`config.mk`:
```
export PLATFORM = ihp-sg13g2
export DESIGN_NAME = stencil_window
export DESIGN_NICKNAME = d
export VERILOG_FILES = /design/src/rtl/stencil_pkg.sv /design/src/rtl/stencil_line_ram.sv /design/src/rtl/stencil_window.sv
export SDC_FILE = /design/constraint.sdc
export NUM_CORES = 2
export LEC_CHECK = 0
export BUFFER_PORTS_ARGS = -buffer_cell sg13g2_buf_2
export CAP_MARGIN = 20
export CORE_MARGIN = 20
export CORE_UTILIZATION = 30
export CTS_CLUSTER_SIZE = 8
export DETAILED_ROUTE_END_ITERATION = 8
export PLACE_DENSITY = 0.46
export SYNTH_ARGS = -nofsm -noshare
export SYNTH_HDL_FRONTEND = slang
export SYNTH_SLANG_ARGS = --single-unit
```
`constraint.sdc`:
```
create_clock -name clk -period 1.8 [get_ports clk]
set_clock_uncertainty 0.1 [all_clocks]
set_input_delay 0.18 -clock clk [delete_from_list [all_inputs] [get_ports clk]]
set_output_delay 0.18 -clock clk [all_outputs]
set_load 0.02 [all_outputs]
```
`src/rtl/stencil_pkg.sv`:
```
// Shared constants, capture tag and tap indexing for the stencil window front end.
// Optional build macro used by the top: STENCIL_WINDOW_CNT_EN (window/frame counters).
package stencil_pkg;

    localparam int DEF_DATA_W = 32;
    localparam int WIN_TAPS   = 9;
    localparam int TAP_CENTER = 4;

    // Per-pixel flags decided at pop time and carried with the returning word.
    typedef struct packed {
        logic emit;
        logic last;
    } cap_tag_t;

    function automatic int tap_idx(input int r, input int c);
        return 3 * r + c;
    endfunction

endpackage

```
`src/rtl/stencil_line_ram.sv`:
```
// One image row of pixels: simple dual-port RAM with a registered, enabled read port.
module stencil_line_ram
    import stencil_pkg::*;
#(
    parameter int DEPTH  = 64,
    parameter int DATA_W = DEF_DATA_W,
    localparam int AW    = $clog2(DEPTH)
) (
    input  logic              clk,
    input  logic              wr_en,
    input  logic [AW-1:0]     wr_addr,
    input  logic [DATA_W-1:0] wr_data,
    input  logic              rd_en,
    input  logic [AW-1:0]     rd_addr,
    output logic [DATA_W-1:0] rd_data
);

    logic [DATA_W-1:0] mem [DEPTH];

    // Read data holds between reads so a stalled capture can still use it.
    always_ff @(posedge clk) begin
        if (wr_en) begin
            mem[wr_addr] <= wr_data;
        end
        if (rd_en) begin
            rd_data <= mem[rd_addr];
        end
    end

endmodule

```
`src/rtl/stencil_window.sv`:
```
// Raster-to-3x3-window front end: FIFO pop control, skid, two line RAMs, output register.
// Define STENCIL_WINDOW_CNT_EN to add the frame_cnt / win_cnt outputs.
module stencil_window
    import stencil_pkg::*;
#(
    parameter int IMG_W  = 64,
    parameter int IMG_H  = 64,
    parameter int DATA_W = DEF_DATA_W
) (
    input  logic                       clk,
    input  logic                       reset,
    output logic                       in_rd_en,
    input  logic [DATA_W-1:0]          in_data,
    input  logic                       in_empty,
    output logic                       win_valid,
    input  logic                       win_ready,
    output logic [WIN_TAPS*DATA_W-1:0] win_data,
    output logic                       win_last
`ifdef STENCIL_WINDOW_CNT_EN
    ,
    output logic [15:0]                frame_cnt,
    output logic [31:0]                win_cnt
`endif
);

    localparam int CW = $clog2(IMG_W);
    localparam int RW = $clog2(IMG_H);

    logic [CW-1:0]             col_reg, pend_col_reg, skid_col_reg, cap_col;
    logic [RW-1:0]             row_reg;
    logic                      run_reg, pend_reg, skid_full_reg;
    cap_tag_t                  pend_tag_reg, skid_tag_reg, cap_tag;
    logic [DATA_W-1:0]         skid_pix_reg, skid_l0_reg, skid_l1_reg;
    logic [DATA_W-1:0]         rd0, rd1, cap_pix, cap_l0, cap_l1;
    logic [DATA_W-1:0]         new_col [3];
    // Columns c=0 and c=1 of the next window; c=2 is always the incoming column.
    logic [DATA_W-1:0]         sr0_reg [3];
    logic [DATA_W-1:0]         sr1_reg [3];
    logic                      win_valid_reg, win_last_reg;
    logic [WIN_TAPS*DATA_W-1:0] win_data_reg, win_next;
    logic                      stall, do_cap;

    assign stall    = win_valid_reg && !win_ready;
    assign in_rd_en = run_reg && !in_empty && !skid_full_reg && !stall;
    assign do_cap   = (skid_full_reg || pend_reg) && !stall;

    assign cap_pix = skid_full_reg ? skid_pix_reg : in_data;
    assign cap_l0  = skid_full_reg ? skid_l0_reg  : rd0;
    assign cap_l1  = skid_full_reg ? skid_l1_reg  : rd1;
    assign cap_col = skid_full_reg ? skid_col_reg : pend_col_reg;
    assign cap_tag = skid_full_reg ? skid_tag_reg : pend_tag_reg;

    assign new_col[0] = cap_l1;
    assign new_col[1] = cap_l0;
    assign new_col[2] = cap_pix;

    generate
        for (genvar gi = 0; gi < 3; gi++) begin : g_row
            assign win_next[tap_idx(gi, 0)*DATA_W +: DATA_W] = sr0_reg[gi];
            assign win_next[tap_idx(gi, 1)*DATA_W +: DATA_W] = sr1_reg[gi];
            assign win_next[tap_idx(gi, 2)*DATA_W +: DATA_W] = new_col[gi];
        end
    endgenerate

    stencil_line_ram #(.DEPTH(IMG_W), .DATA_W(DATA_W)) u_line0 (
        .clk(clk), .wr_en(do_cap), .wr_addr(cap_col), .wr_data(cap_pix),
        .rd_en(in_rd_en), .rd_addr(col_reg), .rd_data(rd0)
    );

    stencil_line_ram #(.DEPTH(IMG_W), .DATA_W(DATA_W)) u_line1 (
        .clk(clk), .wr_en(do_cap), .wr_addr(cap_col), .wr_data(cap_l0),
        .rd_en(in_rd_en), .rd_addr(col_reg), .rd_data(rd1)
    );

    // Position counters advance on the pop so back-to-back reads use the right column.
    always_ff @(posedge clk or negedge reset) begin
        if (!reset) begin
            run_reg      <= 1'b0;
            pend_reg     <= 1'b0;
            col_reg      <= '0;
            row_reg      <= '0;
            pend_col_reg <= '0;
            pend_tag_reg <= '0;
        end else begin
            run_reg  <= 1'b1;
            pend_reg <= in_rd_en;
            if (in_rd_en) begin
                pend_col_reg      <= col_reg;
                pend_tag_reg.emit <= (row_reg >= RW'(2)) && (col_reg >= CW'(2));
                pend_tag_reg.last <= (row_reg == RW'(IMG_H-1)) && (col_reg == CW'(IMG_W-1));
                if (col_reg == CW'(IMG_W-1)) begin
                    col_reg <= '0;
                    row_reg <= (row_reg == RW'(IMG_H-1)) ? '0 : row_reg + RW'(1);
                end else begin
                    col_reg <= col_reg + CW'(1);
                end
            end
        end
    end

    always_ff @(posedge clk or negedge reset) begin
        if (!reset) begin
            skid_full_reg <= 1'b0;
            skid_pix_reg  <= '0;
            skid_l0_reg   <= '0;
            skid_l1_reg   <= '0;
            skid_col_reg  <= '0;
            skid_tag_reg  <= '0;
        end else if (pend_reg && stall) begin
            skid_full_reg <= 1'b1;
            skid_pix_reg  <= in_data;
            skid_l0_reg   <= rd0;
            skid_l1_reg   <= rd1;
            skid_col_reg  <= pend_col_reg;
            skid_tag_reg  <= pend_tag_reg;
        end else if (do_cap) begin
            skid_full_reg <= 1'b0;
        end
    end

    always_ff @(posedge clk or negedge reset) begin
        if (!reset) begin
            for (int i = 0; i < 3; i++) begin
                sr0_reg[i] <= '0;
                sr1_reg[i] <= '0;
            end
            win_valid_reg <= 1'b0;
            win_last_reg  <= 1'b0;
            win_data_reg  <= '0;
        end else begin
            if (do_cap) begin
                for (int i = 0; i < 3; i++) begin
                    sr0_reg[i] <= sr1_reg[i];
                    sr1_reg[i] <= new_col[i];
                end
            end
            if (do_cap && cap_tag.emit) begin
                win_valid_reg <= 1'b1;
                win_data_reg  <= win_next;
                win_last_reg  <= cap_tag.last;
            end else if (win_valid_reg && win_ready) begin
                win_valid_reg <= 1'b0;
                win_last_reg  <= 1'b0;
            end
        end
    end

    assign win_valid = win_valid_reg;
    assign win_data  = win_data_reg;
    assign win_last  = win_last_reg;

`ifdef STENCIL_WINDOW_CNT_EN
    logic [15:0] frame_cnt_reg;
    logic [31:0] win_cnt_reg;

    always_ff @(posedge clk or negedge reset) begin
        if (!reset) begin
            frame_cnt_reg <= '0;
            win_cnt_reg   <= '0;
        end else if (win_valid_reg && win_ready) begin
            win_cnt_reg <= win_cnt_reg + 32'd1;
            if (win_last_reg) begin
                frame_cnt_reg <= frame_cnt_reg + 16'd1;
            end
        end
    end

    assign frame_cnt = frame_cnt_reg;
    assign win_cnt   = win_cnt_reg;
`endif

endmodule

```
## Word level (Yosys, flattened, before mapping)

Memory sizes are Yosys's and may differ from the RTL's. A register that Yosys moved wholly into a read port is not among the register bits.
Cells that the tools add are included.

- Memories: 2
- Bits in writable memories: 4,096
- Output and inout port bits: 291
- Register bits after elaboration: 609

- Reduce and logical (&&, ||, !) cells: 18
- Muxes and demuxes: 14
- Equal/unequal tests: 2
- Order comparisons: 2
- $add $sub $neg: 2

Memories:

| name | words | width | read ports | clocked after memory_dff | write ports | RTL line | source |
|---|---|---|---|---|---|---|---|
| u_line0.mem | 64 | 32 | 1 | 1 | 1 | stencil_line_ram.sv:18 | `logic [DATA_W-1:0] mem [DEPTH];` |
| u_line1.mem | 64 | 32 | 1 | 1 | 1 | stencil_line_ram.sv:18 |  |

Operators by type and width:

| kind | number |
|---|---|
| 2-to-1 mux 32 bit | 3 |
| 2-to-1 mux 6 bit | 3 |
| adder 6 x 1 -> 6 bit, second input constant | 2 |
| == test 6 bit, second input constant | 2 |
| greater-or-equal comparator 6 x 2 -> 1 bit, second input constant | 2 |
| logical AND 1 bit | 10 |
| 2-to-1 mux 1 bit | 7 |
| logical NOT 1 bit | 4 |
| nonzero test 2 bit | 2 |
| 2-to-1 mux 2 bit | 1 |
| AND reduction 2 bit | 1 |
| logical OR 1 bit | 1 |

## Logic depth before layout (Yosys ltp)

- Depth in word-level cells: 6
- Gate-level depth with buffers: 13

## Cells and area by module

A second synthesis with hierarchy kept.

- Cells, all modules: 14,130
- Area total of the unflattened synthesis: 403,760.0 um2

Modules (own cells, without submodules):

| module | seq. area each (um2) | area each (um2) | cells an instance | instances |
|---|---|---|---|---|
| stencil_line_ram | 101,896.7 | 179,102.0 | 6,148 | 2 |
| stencil_window | 29,834.2 | 45,555.9 | 1,834 | 1 |

## Least setup slack after synthesis

Ideal clock, no wire load.

- Kind: flip-flop to flip-flop
- From: reg col_reg[0]
- To: reg u_line0.rd_data[28], read port of u_line0.mem
- Stages on the path, launching flop included: 10
- Required time: 1.579 ns
- Setup time: 0.121 ns
- Setup slack: 0.254 ns
- Arrival time: 1.325 ns
- Path buffers: 4
- Cells stage by stage: dfrbpq_1 -> buf_8 -> buf_8 -> buf_8 -> buf_2 -> mux4_1 -> mux2_1 -> a221oi_1 -> nor3_1 -> or3_1

RTL lines:

| item | RTL line | source |
|---|---|---|
| from (decl) | stencil_window.sv:29 | `logic [CW-1:0] col_reg, pend_col_reg, skid_col_reg, cap_col;` |
| from (signal assigned) | stencil_window.sv:95 | `col_reg <= col_reg + CW'(1);` |
| to (decl) | stencil_line_ram.sv:15 | `output logic [DATA_W-1:0] rd_data` |

## Final worst setup path

- From: reg skid_full_reg
- To: mem u_line1.mem[39][7] in the netlist's numbering

- Longest elaborated chain between the ends: 4
- Elaborated cells between the ends (all ways): 6
- Classes of those cells: 4 x mux; 2 x reduce/logical

RTL lines:

| item | RTL line | source |
|---|---|---|
| from (decl) | stencil_window.sv:31 | `logic run_reg, pend_reg, skid_full_reg;` |
| from (signal assigned) | stencil_window.sv:103 | `skid_full_reg <= 1'b0;` |
| from (signal assigned) | stencil_window.sv:110 | `skid_full_reg <= 1'b1;` |
| from (signal assigned) | stencil_window.sv:117 | `skid_full_reg <= 1'b0;` |
| logical OR 1 bit | stencil_window.sv:45 | `assign do_cap = (skid_full_reg \|\| pend_reg) && !stall;` |
| logical AND 1 bit | stencil_window.sv:45 |  |
| 2-to-1 mux 1 bit | stencil_line_ram.sv:22 | `if (wr_en) begin` |
| 2-to-1 mux 1 bit (implied by the code) | stencil_line_ram.sv:23 | `mem[wr_addr] <= wr_data;` |
| to (decl) | stencil_line_ram.sv:18 |  |

Several ways; a longest one is shown, not always the timed one.

==> impl_results.md <==
* Status: finished, violations left
* Violated checks: max-fanout violations, negative setup slack
* Area after DPL at 0.4697 mm^2
* P_leak at 54430 nW
* Drt first pass iters at 5
* Clock root buffer: buf_16
* Fraction of layout cells with a size suffix above 1 at 17.13%
* Placement Setup Slack at -879.6 ps
* RePlAce Congestion at 0.4577
* Post-Syn Area at 0.3992 mm^2
* Crit start category: register
* Metal2 WL at 530.6 mm
* RSZ-0062 raised after global routing: yes
* Slew HR at 81.50%
* First-pass GRT wire length at 1468 mm
* IO Pins at 327
* Port Buffers at 326
* HPWL after DPL at 840.4 mm
* Max Cap Viol at 0
* Total track usage at 9.327%
* Tap cells at 0
* Pwr Density at 701.0 mW/mm^2
* Sequential-to-total area share from yosys stat at 58.52%
* Non-filler instance count after layout at 27141
* Initial antenna violation count at 56
* Setup TNS at -549920 ps
* Die Span Y at 1.194 mm
* Peak Freq at 462.6 MHz
* Ys flop type: dfrbpq_1
* FILL cells at 79455
* WS Path Type: register to register
* Grt total ovfl at 0
* Synth Warn # at 1
* Worst Path Required at 2180 ps
* Max-fanout violation count at 11
* Area grow syn2layout at 30.05%
* Overall power at 364.0 mW
* Slowest stage delay, CP at 190 ps
* Final Critical Period at 2162 ps
* Rows at 304
* CTS tree: done
* Crit-path slowest cell: dfrbpq_2
* Setup violations, final at 4030
* H-tree level count at 7
* CP bufs+invs at 13
* Net count, final at 27101
* #FFs+latches synth at 4769
* Initial cell density of the core at 30.12%
* Dpl cells at 25936
* Worst vdd ir at 27.86 mV
* Detailed Route Iter0 Violations at 7888
* CP Cell Sequence: buf_8 -> buf_4 -> buf_16 -> buf_2 -> nand2b_2 -> o21ai_1 -> buf_1 -> buf_2 -> nand2_2 -> buf_4 -> buf_1 -> nand2b_2 -> buf_8 -> buf_16 -> buf_2 -> buf_1 -> buf_8 -> o21ai_1
* Tcrit/Tclk final at 120.1%
* Post-route design area at 0.5192 mm^2
* Core ar. at 1.325 mm^2
* Synth Instances at 19176
* HP Class: register to register
* # DRC at 0
* Final worst slack at -361.7 ps
* Metal4 WL at 21.27 mm
* DR WL Metal3 at 514.2 mm
* Tightest Pin Transition at 463.8 ps
* Vias at 161831
* Maximum fanout along the worst path at 8
* CP top delay family: buffers and inverters
* CP Data Arrival Time at 2540 ps
* Top post-synthesis cells by area: dfrbpq_1 59%, mux4_1 7.9%, o21ai_1 7.5%
* WL/cell at 39.29 um
* Antenna Nets Post-Route at 0
* Synthesized area per cell at 20.82 um^2
* Pin count of the biggest net entering global routing at 17
* Fin. Hold Viols at 0
* Fin. max-slew vios at 0
* Clock-pin slew on the worst setup and hold paths at 20 ps
* Vias/cell at 5.963
* CTS buffer count at 794
* Clock sink count at 4769
* Cell taking the most area after synthesis: dfrbpq_1
* Chip width at 1.194 mm
* Worst-Skew Late Latency at 610 ps
* Yosys top cell area share at 58.52%
* Clk buf depth at 5
* Number of global-route vias before repair at 164541
* Distinct cell type count after synthesis at 37
* Final wirelength at 1066 mm
* Die footprint at 1.425 mm^2
* Worst Setup End Kind: register
[metal layers]
metal   GRT usage, %  part of all wire, %  up-vias
Metal3         16.60                   48     2229
Metal2         20.88                   50    76333
Metal5             0                0.021        -
Metal4        0.1338                  2.0       30
Metal1             -                    -    83239
[timing repair]
action / in CTS / in global routing
endpoints found under the setup margin: 3931 / 4477
pin swaps: 103 / 97
hold buffers: 69 / 0
gates resized for setup: 471 / 434
setup buffers: 125 / 166
hold endpoints to repair: 2084 / 0
[cells by family (layout without fill, tap and decap cells)]
kind of cell	count (synthesis)	count (layout)	share of synthesized area (%)
AND/OR/NAND/NOR	5501	5501	10.52
multiplexers	1549	1549	11.20
other	1	4194	0.001818
AO/OA/AOI/OAI	5231	5231	12.24
buffers and inverters	2113	5885	7.474
flip-flops	4769	4769	58.52
XOR/XNOR	12	12	0.04363
[worst paths after layout]
kind                                      from                   to  depth (start not counted)  slack, ps
setup / recovery                 skid_full_reg   u_line1.mem[39][7]                         18       -360
hold / removal             u_line0.mem[43][24]  u_line0.mem[43][24]                          2        180
setup reg to reg                 skid_full_reg   u_line1.mem[39][7]                         18       -360
hold reg to reg            u_line0.mem[43][24]  u_line0.mem[43][24]                          2        180
max in group asynchronous                reset        win_data[287]                          6        520
min in group asynchronous                reset      skid_l0_reg[28]                          3        330
[per-stage QoR]
| stage | hold slack (ps) | util, % |
|---|---|---|
| global placement | 168.6 | 35.43 |
| detailed placement | 173.1 | 35.44 |
| global route | 52.77 | 39.16 |
| CTS | 22.29 | 38.78 |
| finish | 177.0 | 39.17 |
| floorplan | 160.2 | - |
[cell usage after synthesis (64+ instances only)]
library cell,count
and2_1,71
o21ai_1,3303
dfrbpq_1,4769
nor4_1,64
a221oi_1,257
nand2b_1,406
buf_4,602
nor2_1,1756
buf_2,562
nor2b_1,132
mux4_1,832
or3_1,64
a21oi_1,1669
mux2_1,717
buf_8,451
buf_1,446
nor3_1,66
nand2_1,2856
[worst register-to-register path, delay by kind of cell (launching register included)]
family / cells / stage delay (ps)
buf+inv: 13 / 1240
flops: 1 / 190
simple gates: 3 / 310
compound gates: 2 / 240
[power by group]
group / switching (mW) / internal (mW) / total, mW
sequential: 5.92 / 164 / 170
clock: 35.0 / 67.7 / 103
combinational: 41.3 / 50.3 / 91.6
total: 82.2 / 282 / 364
[final cells by class]
class,instances,area (um^2),share of cell area (%)
clock buffer,838,37990,7.317
tie,4161,30200,5.816
antenna,33,179.6,0.03460
multi-input combinational,12293,136600,26.31
sequential,4769,233600,45.00
inverter,6,65.32,0.01258
clock inverter,1,10.89,0.002097
timing repair buffer,5040,80530,15.51
[layout by cell type (no fill, tap or decap), types with 3 or more instances in the layout]
| cell type | n |
|---|---|
| nor4_1 | 39 |
| xnor2_1 | 9 |
| nand2b_2 | 14 |
| or2_1 | 6 |
| xor2_1 | 3 |
| mux2_2 | 14 |
| and2_1 | 66 |
| buf_2 | 1245 |
| a221oi_1 | 257 |
| antennanp | 33 |
| nor2b_1 | 124 |
| buf_8 | 1180 |
| buf_4 | 733 |
| and2_2 | 5 |
| nor4_2 | 25 |
| o21ai_1 | 3303 |
| a21oi_1 | 1660 |
| nor2_1 | 1722 |
| or2_2 | 9 |
| tiehi | 4161 |
| a21oi_2 | 9 |
| nor2_2 | 44 |
| buf_16 | 1270 |
| or3_1 | 64 |
| dlygate4sd3_1 | 69 |
| dfrbpq_1 | 4763 |
| mux4_1 | 832 |
| dfrbpq_2 | 6 |
| nor3_1 | 40 |
| nand2_2 | 47 |
| nor3_2 | 27 |
| nand3b_1 | 5 |
| mux2_1 | 703 |
| nand2_1 | 2840 |
| inv_1 | 3 |
| nor2b_2 | 10 |
| nand2b_1 | 394 |
| buf_1 | 1381 |
| nand3_1 | 16 |
(Power assumes the default switching activity.)
